==> src/rtl/decoder_pkg.sv <==
// Shared types and sizes for the decoder scan driver and its downstream decoder.
package decoder_pkg;

  localparam int unsigned SEL_W = 2;
  localparam int unsigned NCH   = 4;

  typedef enum logic [1:0] {
    IDLE   = 2'd0,
    DRIVE  = 2'd1,
    FINISH = 2'd2
  } state_t;

endpackage

==> src/rtl/decoder_scan_ctrl.sv <==
// Steps a 2-bit decoder select through all four channels, driving the matching
// pattern bit on 'in' for DWELL cycles each; pulses done on normal completion.
module decoder_scan_ctrl
  import decoder_pkg::*;
#(
  parameter int unsigned DWELL = 2
) (
  input  logic             clk,
  input  logic             rst,
  input  logic             start_valid,
  input  logic [NCH-1:0]   pattern,
  input  logic             abort,
  output logic             start_ready,
  output logic             in,
  output logic [SEL_W-1:0] select,
  output logic             busy,
  output logic             done
);

  localparam int unsigned     DW         = (DWELL > 1) ? $clog2(DWELL) : 1;
  localparam logic [DW-1:0]   DWELL_LAST = DW'(DWELL - 1);
  localparam logic [SEL_W-1:0] SEL_LAST  = SEL_W'(NCH - 1);

  state_t           state_q, state_d;
  logic [NCH-1:0]   pat_q, pat_d;
  logic [SEL_W-1:0] sel_q, sel_d;
  logic [DW-1:0]    dwell_q, dwell_d;

  logic             start_ready_d;
  logic             in_d;
  logic [SEL_W-1:0] select_d;
  logic             busy_d;
  logic             done_d;

  // Next-state logic; outputs are derived from the next state so they register cleanly.
  always_comb begin
    state_d       = state_q;
    pat_d         = pat_q;
    sel_d         = sel_q;
    dwell_d       = dwell_q;
    start_ready_d = 1'b0;
    in_d          = 1'b0;
    select_d      = '0;
    busy_d        = 1'b0;
    done_d        = 1'b0;

    case (state_q)
      IDLE: begin
        if (start_valid) begin
          pat_d   = pattern;
          sel_d   = '0;
          dwell_d = '0;
          state_d = DRIVE;
        end
      end
      DRIVE: begin
        if (abort) begin
          sel_d   = '0;
          dwell_d = '0;
          state_d = IDLE;
        end else if (dwell_q == DWELL_LAST) begin
          dwell_d = '0;
          if (sel_q == SEL_LAST) begin
            sel_d   = '0;
            state_d = FINISH;
          end else begin
            sel_d = sel_q + SEL_W'(1);
          end
        end else begin
          dwell_d = dwell_q + DW'(1);
        end
      end
      FINISH: begin
        state_d = IDLE;
      end
      default: begin
        state_d = IDLE;
      end
    endcase

    case (state_d)
      IDLE:    start_ready_d = 1'b1;
      DRIVE: begin
        in_d     = pat_d[sel_d];
        select_d = sel_d;
        busy_d   = 1'b1;
      end
      FINISH:  done_d = 1'b1;
      default: start_ready_d = 1'b0;
    endcase
  end

  always_ff @(posedge clk) begin
    if (rst) begin
      state_q     <= IDLE;
      pat_q       <= '0;
      sel_q       <= '0;
      dwell_q     <= '0;
      start_ready <= 1'b1;
      in          <= 1'b0;
      select      <= '0;
      busy        <= 1'b0;
      done        <= 1'b0;
    end else begin
      state_q     <= state_d;
      pat_q       <= pat_d;
      sel_q       <= sel_d;
      dwell_q     <= dwell_d;
      start_ready <= start_ready_d;
      in          <= in_d;
      select      <= select_d;
      busy        <= busy_d;
      done        <= done_d;
    end
  end

endmodule
==> config.mk <==
export PLATFORM = asap7
export DESIGN_NAME = decoder_scan_ctrl
export DESIGN_NICKNAME = d
export VERILOG_FILES = /design/src/rtl/decoder_pkg.sv /design/src/rtl/decoder_scan_ctrl.sv
export SDC_FILE = /design/constraint.sdc
export NUM_CORES = 1
export LEC_CHECK = 0
export BUFFER_PORTS_ARGS = -buffer_cell BUFx2_ASAP7_75t_R
export CAP_MARGIN = 25
export CORE_MARGIN = 0.75
export CORE_UTILIZATION = 30
export CORNER = WC
export DETAILED_ROUTE_END_ITERATION = 12
export SLEW_MARGIN = 20
export SYNTH_ARGS = -nofsm -noshare
export SYNTH_HDL_FRONTEND = slang
export SYNTH_SLANG_ARGS = --single-unit
==> constraint.sdc <==
# times in ps, capacitances in fF
create_clock -name clk -period 315 [get_ports clk]
set_input_delay 63 -clock clk [delete_from_list [all_inputs] [get_ports clk]]
set_output_delay 63 -clock clk [all_outputs]
set_load 2 [all_outputs]
== Yosys cells after proc, flatten, opt, wreduce, memory -nomap -nowiden ==
Cells that the tools add are included.

* Bitwise operators: 1
* Order comparisons: 1
* Add/sub/neg operators: 2
* Reduce and logical (&&, ||, !) cells: 5
* Multiplexer cells: 21
* Equality and inequality tests: 5

{| class="wikitable"
|+ Operators by type and width
! cell !! count
|-
| two-way mux 2 bit || 8
|-
| two-way mux 4 bit || 2
|-
| case mux 2 bit (2 select lines) || 2
|-
| two-way mux 1 bit || 7
|-
| == test 2 x 1 -> 1 bit (second input constant) || 2
|-
| == test 2 bit (second input constant) || 2
|-
| logical NOT 2 bit || 2
|-
| < comparator 2 x 3 -> 1 bit (second input constant) || 1
|-
| adder 2 x 1 -> 2 bit (second input constant) || 1
|-
| binary-select mux 1 bit (select 2 bit) || 1
|-
| inequality test 2 bit (second input constant) || 1
|-
| case mux 1 bit (2 select lines) || 1
|-
| AND reduction 2 bit || 1
|-
| nonzero test 2 bit || 1
|-
| OR reduction 2 bit || 1
|-
| adder 1 bit (second input constant) || 1
|-
| NOT 1 bit || 1
|}

* Output and inout bits: 6
* Register bits: 15
* Logic and storage cells: 44
* Bits of input ports: 8

== Longest topological paths before layout ==
Gate-level depths: netlist of the first run.

* Depth after elaboration: 8
* Gate-level depth with buffers: 7
* Depth with buffers taken out: 6

== Least setup slack after synthesis of the first run ==
Ideal clock, no wire load.

* Kind: register -> register
* Start point: register done (netlist name)
* End point: register in
* Data required time: 286.7 ps
* Buffers on the path: 1
* Path slack: -40.2 ps
* Library setup time: 28.3 ps
* Stages on the path, launching flop included: 8
* Data arrival time: 326.9 ps
* Period minus slack after synthesis: 355.2 ps
* Path through: DFFHQNx1 INVx4 OR3x1 BUFx6f NAND2x1 AO21x1 OA211x2 AO22x2

{| class="wikitable"
|+ RTL lines
! item !! line !! RTL
|-
| to (signal assigned) || decoder_scan_ctrl.sv:110 || <nowiki>in <= in_d;</nowiki>
|-
| to (decl) || decoder_scan_ctrl.sv:14 || <nowiki>output logic in,</nowiki>
|}

== Worst setup path in the final report of the first run ==
* Start point: register state_q[0]
* End point: register in

* Cells in the longest elaborated chain, start to end: 7
* Elaborated cells between the ends (all ways): 14
* Classes of those cells: 2 x eq/ne; 9 x mux; 1 x bitwise; 2 x reduce/logical

{| class="wikitable"
|+ Ends and longest elaborated chain
! item !! line !! RTL
|-
| from (decl) || decoder_scan_ctrl.sv:24 || <nowiki>state_t state_q, state_d;</nowiki>
|-
| from (signal assigned) || decoder_scan_ctrl.sv:105 || <nowiki>state_q <= state_d;</nowiki>
|-
| two-way mux 2 bit || decoder_scan_ctrl.sv:63 || <nowiki>if (sel_q == SEL_LAST) begin</nowiki>
|-
| two-way mux 2 bit || decoder_scan_ctrl.sv:61 || <nowiki>end else if (dwell_q == DWELL_LAST) begin</nowiki>
|-
| two-way mux 2 bit || decoder_scan_ctrl.sv:57 || <nowiki>if (abort) begin</nowiki>
|-
| case mux 2 bit (2 select lines) || decoder_scan_ctrl.sv:47 || <nowiki>case (state_q)</nowiki>
|-
| == test 2 x 1 -> 1 bit || decoder_scan_ctrl.sv:81 || <nowiki>case (state_d)</nowiki>
|-
| NOT 1 bit (no source line) || - ||
|-
| OR reduction 2 bit (no source line) || - ||
|}

Parallel ways exist; a longest one is shown, timed or not. The select of a mux whose other input is x is not followed.
A chain may end at the register's enable or synchronous reset.

==> impl_metrics.csv, run 1 <==
group,metric,value,unit
power,power.leakage,157.4,nW
placed_design,dp_cells,125,
logic_synthesis,synth_comb_area_leader,"simple AND/OR/NAND/NOR gates",
floorplanning,start_util,0.3179,
power,p_total,0.07778,mW
placed_design,place.gp.congestion,0.4724,
power,seqPwrFrac,0.536,
power,peakVddDrop,2814,uV
logic_synthesis,synthTopCellsByCount,"DFFHQNx1 (13), INVx1 (10), AO21x1 (7), NAND2x1 (7)",
drt,via_per_inst,4.654,
drt,m4_length,15,um
finish,final_cell_area,12.12,um^2
critical_path,crit_fanout,5,
timing,worst_pin_slew,78.63,ps
min_path,hold_depth,2,
logic_synthesis,synth-simple-area-share,0.2408,
finish,finalNonFillerCells,133,
logic_synthesis,synth_top_area_frac,0.4348,
clock_tree,clock_path_buffers,2,
drt,num_vias,619,
critical_path,path_class,"reg2reg",
drt,drt_iter0_markers,5,
power,powerDensity,6419,mW/mm^2
global_route,grt_pass1_wl,249,um
clock_tree,clockRootBuffer,"BUFx2",
logic_synthesis,avgSynthCellArea,0.1264,um^2
power,p_int,0.05880,mW
timing,post-route-worst-setup-slack,-29.97,ps
logic_synthesis,syn-cell-area,8.719,um^2
timing,fin_worst_skew,4.250,ps
clock_tree,clk_pin_slew,35,ps
global_route,grt_pass1_vias,648,
logic_synthesis,syn_nets,77,
clock_tree,cts.sinks,13,
logic_synthesis,async_reset_ff_frac,0,
clock_tree,cts_tree,"built",
critical_path,timing.reg2reg.setup_slack,-30,ps
global_route,grt_max_degree,8,
critical_path,cp-end-kind,"register",
drt,drtAntennaViolNets,0,
logic_synthesis,synth_xor_area_frac,0,
timing,max_freq,2899,MHz
logic_synthesis,synth_compound_area_frac,0.2140,
timing,slew_viol_final,0,
logic_synthesis,synthFlopType,"DFFHQNx1",
global_route,track_usage,0.04125,
timing,min_period,345.0,ps
timing,hold_viol,0,
clock_tree,htree_levels,1,
logic_synthesis,synth_cell_types,21,
critical_path,worst_r2r_path_depth,6,
logic_synthesis,synth_most_common_cell,"DFFHQNx1",
timing,finalCritPeriodShare,1.095,
min_path,worstHoldStart,"rst",
logic_synthesis,syn_inst,69,
clock_tree,cts_made_buffers,3,
placed_design,dpl.hpwl,107,um
drt,drt-m2-wl,60,um
floorplanning,coreArea,27.43,um^2
drt,drc_errors,0,
drt,m3WireLength,63,um
timing,rsz0062_at_grt,"yes",
drt,maxUsedRoutingLayer,"M5",
logic_synthesis,yosysTopAreaCell,"DFFHQNx1",
critical_path,required,372,ps
run,maxCapViolCount,0,
power,swShare,0.2419,
run_status,violations,"setup timing",
drt,first_pass_iters,2,
finish,antennaDiodeCount,0,
power,clock_power_share,0.277,
logic_synthesis,yosysSeqAreaShare,0.4348,
placed_design,io_buffers,13,
finish,fin_nets,104,
finish,final_util,0.4418,
placed_design,dpl_cell_area,11.21,um^2
logic_synthesis,yosysWarnings,1,
run_status,status,"complete, but fails checks",
timing,setup_viol,3,
floorplanning,die_w,6.890,um
global_route,grt_overflow,0,
power,comb_power_share,0.186,
timing,hold_ws,40.24,ps
drt,wl,141,um
critical_path,r2r-start,"state_q[0]",
critical_path,crit_path_start_kind,"register",
logic_synthesis,ys_ff_latch,13,
floorplanning,die_h,6.890,um
floorplanning,ios,14,
logic_synthesis,synth_fa_ha_area_frac,0,
critical_path,r2r-end,"in",
clock_tree,clock_latency,60,ps
finish,area_growth,38.96,%
power,power_switching,0.01882,mW
floorplanning,row_count,19,
drt,wl_per_cell,1.060,um
min_path,worstHoldPathType,"in2reg",
finish,drive_above_1_share,0.5263,
logic_synthesis,yosys-top-cells-area,"DFFHQNx1 (43%), AO21x1 (7.0%), NAND2x1 (7.0%)",
critical_path,cp.arrival,402,ps
min_path,holdPathEnd,"start_ready",
floorplanning,die-area,47.47,um^2
timing,relSlewSlack,0.7543,
-- final cells by class --
type                    instances  area, um^2
fillers                       154       15.31
multi-input cells              40       4.214
flip-flops and latches         13       3.791
repair buffers                 26       2.114
well taps                      38       1.108
inverters                      12      0.5978
clock buffers                   4      0.2916
-- kinds of logic (layout without fill, tap and decap cells) --
kind of cell / count (synthesis) / in the layout
simple gates: 23 / 23
flops: 13 / 13
compound gates: 17 / 17
buf+inv: 16 / 42
-- through the flow --
step	setup TNS, ps	setup slack [ps]
floorplan	-60.71	-39.67
global placement	-44.12	-23.85
detailed placement	-52.03	-28.24
CTS	-53.15	-26.81
global route	-97.64	-37.10
finish	-53.91	-29.97
-- worst max-delay path, cell delays in order (launching register included) --
cell and delay [ps]:
DFFHQNx1 104, INVx3 17, OR3x1 53, BUFx6f 36, OR2x2 37, OA211x2 52
AO22x2 41
-- cell usage in the layout (no fill, tap or decap), drive strengths merged --
cell    count
AND2        6
OR3         1
DFFHQN     13
AO22        1
BUF        30
OR4         1
AO21        7
AOI211      1
OA211       5
AOI21       1
INV        12
NOR2        1
OR2         3
NAND2       7
AND4        1
OAI21       2
AND3        3
-- routing by layer --
| layer | vias up | track usage |
|---|---|---|
| M7 | - | 0 |
| M6 | 0 | 0 |
| M5 | 0 | 0.01071 |
| M4 | 5 | 0.03627 |
| M3 | 27 | 0.07708 |
| M2 | 313 | 0.07972 |
| M1 | 274 | - |
-- state kept, by name (all words and copies together) (netlist names) --
name,count
start_ready,1
done,1
in,1
select,2
sel_q,2
pat_q,4
dwell_q,1
state_q,1
-- how the worst max path moves through the flow --
stage | start | endpoint | slack, ps | cells past startpoint
after global placement | done | in | -24 | 6
after CTS | state_q[0] | in | -27 | 6
after global routing | state_q[0] | in | -37 | 6
after detailed placement | done | in | -28 | 6
after floorplan | done | in | -40 | 6
final | state_q[0] | in | -30 | 6
-- repair_timing --
action / in CTS / in global routing
pin swaps: 3 / 6
cloned: 1 / 0
hold buffers: 0 / 0
setup buffers: 2 / 1
endpoints found under the setup margin: 4 / 6
gates resized for setup: 5 / 5
-- power by group through the flow --
stage | Combinational [mW] | Clock (mW) | Sequential [mW]
CTS | 0.0140 | 0.0222 | 0.0416
finish | 0.0145 | 0.0216 | 0.0417
global placement | 0.0129 | 0 | 0.0430
global route | 0.0154 | 0.0237 | 0.0417
detailed placement | 0.0129 | 0 | 0.0430
floorplan | 0.00970 | 0 | 0.0430
Note: power is estimated with default switching activity, not from simulation.
==> run 2: changes to the inputs <==
- CORE_UTILIZATION: 30 -> 47
- PLACE_DENSITY: unset -> 0.74
==> run 2 against run 1 <==
The flow still finishes with violations (setup timing). Utilization is 23 points higher. Worst setup slack better by 5.9 ps. Power is 0.71% lower. Fmax is 1.7% higher. Non-clock buffer count is 1 lower. Critical path type unchanged. Largest cell class unchanged. Highest routed layer unchanged.
==> impl_metrics.csv, run 2 (synthesized netlist as in run 1, its figures left out) <==
group,metric,value,unit
run_status,status,"complete, but fails checks",
run_status,violations,"setup timing",
drt,first_pass_iters,2,
floorplanning,die_h,5.807,um
critical_path,r2r-end,"in",
timing,hold_viol,0,
global_route,grt_max_degree,11,
global_route,grt_pass1_vias,605,
floorplanning,die_w,5.807,um
placed_design,place.gp.congestion,0.4875,
clock_tree,htree_levels,1,
critical_path,crit_fanout,4,
finish,area_growth,32.77,%
timing,post-route-worst-setup-slack,-24.04,ps
timing,fin_worst_skew,3.867,ps
min_path,hold_depth,2,
drt,wl,129,um
finish,final_common_cell,"BUFx2",
min_path,holdPathEnd,"start_ready",
timing,relSlewSlack,0.7885,
critical_path,path_cells,"BUFx3 > AND3x1 > OAI21x1 > AO21x1 > OA211x2 > AO22x2",
drt,m3WireLength,55,um
drt,via_per_inst,5.008,
finish,final_util,0.6700,
power,clock_power_share,0.288,
timing,min_period,339.0,ps
power,swShare,0.2469,
critical_path,worst_r2r_path_depth,6,
clock_tree,cts_tree,"built",
clock_tree,clock_latency,60,ps
timing,setup_viol,3,
finish,antennaDiodeCount,0,
clock_tree,clockRootBuffer,"BUFx2",
floorplanning,ios,14,
run,maxCapViolCount,0,
drt,drt_iter0_markers,5,
drt,num_vias,621,
power,power_switching,0.01906,mW
global_route,track_usage,0.05321,
critical_path,crit_path_top_delay_cell,"DFFHQNx1",
drt,drtAntennaViolNets,0,
power,seqPwrFrac,0.537,
power,power.leakage,148.4,nW
finish,top_register,"pat_q",
critical_path,cp-end-kind,"register",
drt,wl_per_cell,1.040,um
drt,drt-m2-wl,60,um
finish,largest_reg_flops,4,
finish,fin_nets,103,
placed_design,dpl.hpwl,107.5,um
clock_tree,clock_path_buffers,2,
timing,worst_pin_slew,67.67,ps
floorplanning,row_count,15,
critical_path,timing.reg2reg.setup_slack,-24,ps
critical_path,path_class,"reg2reg",
critical_path,required,374,ps
critical_path,crit_path_start_kind,"register",
min_path,worstHoldPathType,"in2reg",
timing,finalCritPeriodShare,1.076,
floorplanning,start_util,0.5047,
finish,layout_common_cells,"BUFx2 (25), DFFHQNx1 (13), INVx1 (10)",
power,p_int,0.05801,mW
clock_tree,cts.sinks,13,
drt,m4_length,11,um
power,comb_power_share,0.175,
critical_path,cp.arrival,398,ps
critical_path,cp_slowest_stage_delay,101,ps
global_route,grt_overflow,0,
timing,max_freq,2949,MHz
min_path,worstHoldStart,"rst",
global_route,grt_pass1_wl,226,um
critical_path,r2r-start,"done",
timing,slew_viol_final,0,
clock_tree,cts_made_buffers,3,
drt,drc_errors,0,
placed_design,io_buffers,13,
power,peakVddDrop,2248,uV
timing,rsz0062_at_grt,"yes",
power,powerDensity,6671,mW/mm^2
finish,top_regs,"pat_q: 4 flops, sel_q: 2 flops, select: 2 flops",
floorplanning,coreArea,17.28,um^2
finish,drive_above_1_share,0.5000,
floorplanning,die-area,33.72,um^2
finish,fillers,98,
power,p_total,0.07723,mW
clock_tree,clk_pin_slew,37,ps
clock_tree,hold_buffers,0,
[run 2: cell types whose count changed in the layout (fill, tap and decap cells not counted)]
cell / change
BUFx2: +2
BUFx3: -2
NAND2x1: +1
AND2x2: +1
BUFx6f: -1
AND2x4: -1
AO21x2: -1
AO21x1: +1
NAND2x2: -1
[run 2: cell type report]
type | count | area, um^2 | share of cell area
inverter | 12 | 0.5978 | 0.05164
multi-input combinational | 40 | 4.082 | 0.3526
sequential | 13 | 3.791 | 0.3275
tap | 30 | 0.8748 | 0.07557
clock buffer | 4 | 0.2916 | 0.02519
timing repair buffer | 25 | 1.939 | 0.1675
[run 2: worst max-delay path, delay by kind of cell, from the launching register on]
kind | cells | cell delay, ps
simple gates | 1 | 40
buf+inv | 1 | 43
flops | 1 | 101
compound gates | 4 | 153
[run 2: how the worst max path moves through the flow]
stage,cells after the start,slack [ps],end,from
2_1_floorplan,6,-40,in,done
3_3_place_gp,6,-23,in,done
3_5_place_dp,6,-25,in,done
4_1_cts,6,-24,in,done
5_1_grt,6,-36,in,done
6_report,6,-24,in,done
[run 2: routing by layer]
layer	vias to the layer above	share of wire	global-route usage
M2	316	0.47	0.1209
M6	0	0	0
M1	272	-	-
M5	0	0.016	0.01575
M7	-	0	0
M4	4	0.085	0.02897
M3	29	0.43	0.09593
[run 2: stage by stage]
step | setup WS, ps | area [um^2] | TNS, ps | cells | hold WS, ps
after global placement | -23.31 | 11.14 | -41.19 | 119 | 94.01
after global routing | -35.99 | 11.58 | -82.70 | 124 | 35.90
final | -24.04 | 11.58 | -35.53 | 124 | 37.78
after detailed placement | -25.48 | 11.14 | -46.24 | 119 | 93.47
after CTS | -24.38 | 11.58 | -34.53 | 124 | 37.56
after floorplan | -39.67 | 8.792 | -60.71 | 69 | 58.52
[run 2: timing repair]
| item | in CTS | in global routing |
|---|---|---|
| setup endpoints to repair | 3 | 5 |
| pin swaps | 3 | 1 |
| setup buffers | 1 | 0 |
| gates resized for setup | 2 | 0 |
[run 2: power groups by stage]
stage | combinational (mW) | sequential, mW | clock, mW
after detailed placement | 0.0133 | 0.0430 | 0
after global placement | 0.0132 | 0.0430 | 0
after global routing | 0.0143 | 0.0416 | 0.0235
final | 0.0135 | 0.0415 | 0.0222
after floorplan | 0.00970 | 0.0430 | 0
after CTS | 0.0135 | 0.0415 | 0.0224
==> run 3: changes to the inputs <==
==> constraint.sdc (replaced) <==
# times in ps, capacitances in fF
create_clock -name clk -period 315 [get_ports clk]
set_input_delay 31.5 -clock clk [delete_from_list [all_inputs] [get_ports clk]]
set_output_delay 31.5 -clock clk [all_outputs]
set_load 2 [all_outputs]
==> run 3 against run 2 <==
The run still ends with setup timing unresolved. Non-clock buffer count rose by 2. Sequential cell count did not move. Utilization grew 0.84 points. Final cell count rose by 1.6%. Fmax shrank 0.83%. Register-to-register slack lost 3 ps. Final area rose by 1.3%. Via count rose by 3.5%. Power hardly changed.
==> impl_metrics.csv, run 3 (synthesized netlist as in run 1, its figures left out) <==
group,metric,value,unit
run_status,status,"complete, but fails checks",
run_status,violations,"setup timing",
timing,min_period,341.9,ps
finish,drive_above_1_share,0.5104,
clock_tree,clock_path_buffers,2,
clock_tree,cts_made_buffers,3,
clock_tree,clk_pin_slew,36,ps
clock_tree,cts_tree,"built",
timing,rsz0062_at_grt,"yes",
clock_tree,clock_latency,61,ps
critical_path,required,372,ps
finish,final_util,0.6785,
global_route,grt_max_degree,8,
drt,via_per_inst,5.103,
critical_path,crit_path_start_kind,"register",
power,swShare,0.2428,
drt,first_pass_iters,1,
finish,final_common_cell,"BUFx2",
floorplanning,die_h,5.807,um
drt,drc_errors,0,
finish,top_regs,"pat_q: 4 flops, sel_q: 2 flops, select: 2 flops",
power,p_int,0.05837,mW
power,power_switching,0.01877,mW
finish,final_cell_area,11.72,um^2
floorplanning,row_count,15,
finish,top_register,"pat_q",
critical_path,cp.arrival,399,ps
global_route,grt_pass1_vias,600,
placed_design,io_buffers,13,
drt,drtAntennaViolNets,0,
finish,finalNonFillerCells,126,
timing,fin_worst_skew,5.411,ps
drt,wl_per_cell,1.056,um
min_path,worstHoldPathType,"in2reg",
drt,num_vias,643,
clock_tree,cts.sinks,13,
global_route,grt_overflow,0,
power,clock_power_share,0.281,
finish,layout_common_cells,"BUFx2 (27), DFFHQNx1 (13), INVx1 (10)",
placed_design,dp_cells,118,
power,p_total,0.07729,mW
clock_tree,clockRootBuffer,"BUFx2",
critical_path,crit_fanout,5,
finish,fillers,88,
floorplanning,coreArea,17.28,um^2
timing,hold_ws,8.827,ps
timing,worst_pin_slew,67.06,ps
floorplanning,die_w,5.807,um
floorplanning,ios,14,
floorplanning,start_util,0.5047,
drt,wl,133,um
timing,max_freq,2925,MHz
power,comb_power_share,0.181,
timing,post-route-worst-setup-slack,-26.87,ps
critical_path,cp-end-kind,"register",
drt,drt_iter0_markers,0,
timing,slew_viol_final,0,
finish,largest_reg_flops,4,
global_route,track_usage,0.05455,
timing,hold_viol,0,
finish,antennaDiodeCount,0,
global_route,grt_pass1_wl,227,um
placed_design,place.gp.congestion,0.4884,
finish,area_growth,34.45,%
power,seqPwrFrac,0.538,
critical_path,path_class,"reg2reg",
placed_design,pre_cts_ws,-26.30,ps
timing,setup_viol,3,
power,peakVddDrop,2674,uV
clock_tree,htree_levels,1,
floorplanning,die-area,33.72,um^2
run,maxCapViolCount,0,
placed_design,dpl.hpwl,101.4,um
power,powerDensity,6594,mW/mm^2
power,power.leakage,151.1,nW
placed_design,dpl_cell_area,11.07,um^2
timing,finalCritPeriodShare,1.085,
timing,setup_tns,-40.64,ps
timing,relSlewSlack,0.7904,
finish,fin_nets,105,
[run 3: area by class of cell]
type                            count  area (um^2)  share of cell area
Clock buffer                        4       0.2916             0.02488
Inverter                           12       0.5978             0.05100
Multi-Input combinational cell     40        4.082              0.3483
Sequential cell                    13        3.791              0.3234
Tap cell                           30       0.8748             0.07463
Timing Repair Buffer               27        2.085              0.1779
[run 3: worst paths after layout]
| check | from | end | slack, ps | depth (start not counted) |
|---|---|---|---|---|
| hold reg to reg | pat_q[2] | pat_q[2] | 93 | 2 |
| setup / recovery | state_q[0] | in | -27 | 6 |
| setup reg to reg | state_q[0] | in | -27 | 6 |
| hold / removal | rst | start_ready | 9 | 2 |
[run 3: worst max-delay path, stage by stage (launching register included)]
cell	delay [ps]
DFFHQNx1	104
INVx3	17
OR3x1	51
BUFx6f	35
OR2x2	36
OA211x2	52
AO22x2	41
[run 3: layer usage]
layer,part of all wire,up-vias,track usage,routed length [um]
M3,0.43,31,0.09690,57
M6,0,0,0,0
M2,0.43,330,0.1134,57
M5,0.023,0,0.01969,3
M1,-,276,-,-
M4,0.11,6,0.04030,15
M7,0,-,0,0
[run 3: power groups by stage]
stage               clock network, mW  logic (mW)  registers [mW]
floorplan                           0     0.00970          0.0430
global placement                    0      0.0130          0.0430
detailed placement                  0      0.0131          0.0430
CTS                            0.0222      0.0137          0.0415
global route                   0.0233      0.0148          0.0416
finish                         0.0217      0.0140          0.0416
[run 3: repair_timing]
action                                  CTS  global route
hold buffers                              0             0
gates resized for setup                   1             1
setup buffers                             2             1
endpoints found under the setup margin    4             5
pin swaps                                 1             5
gates cloned                              1             0
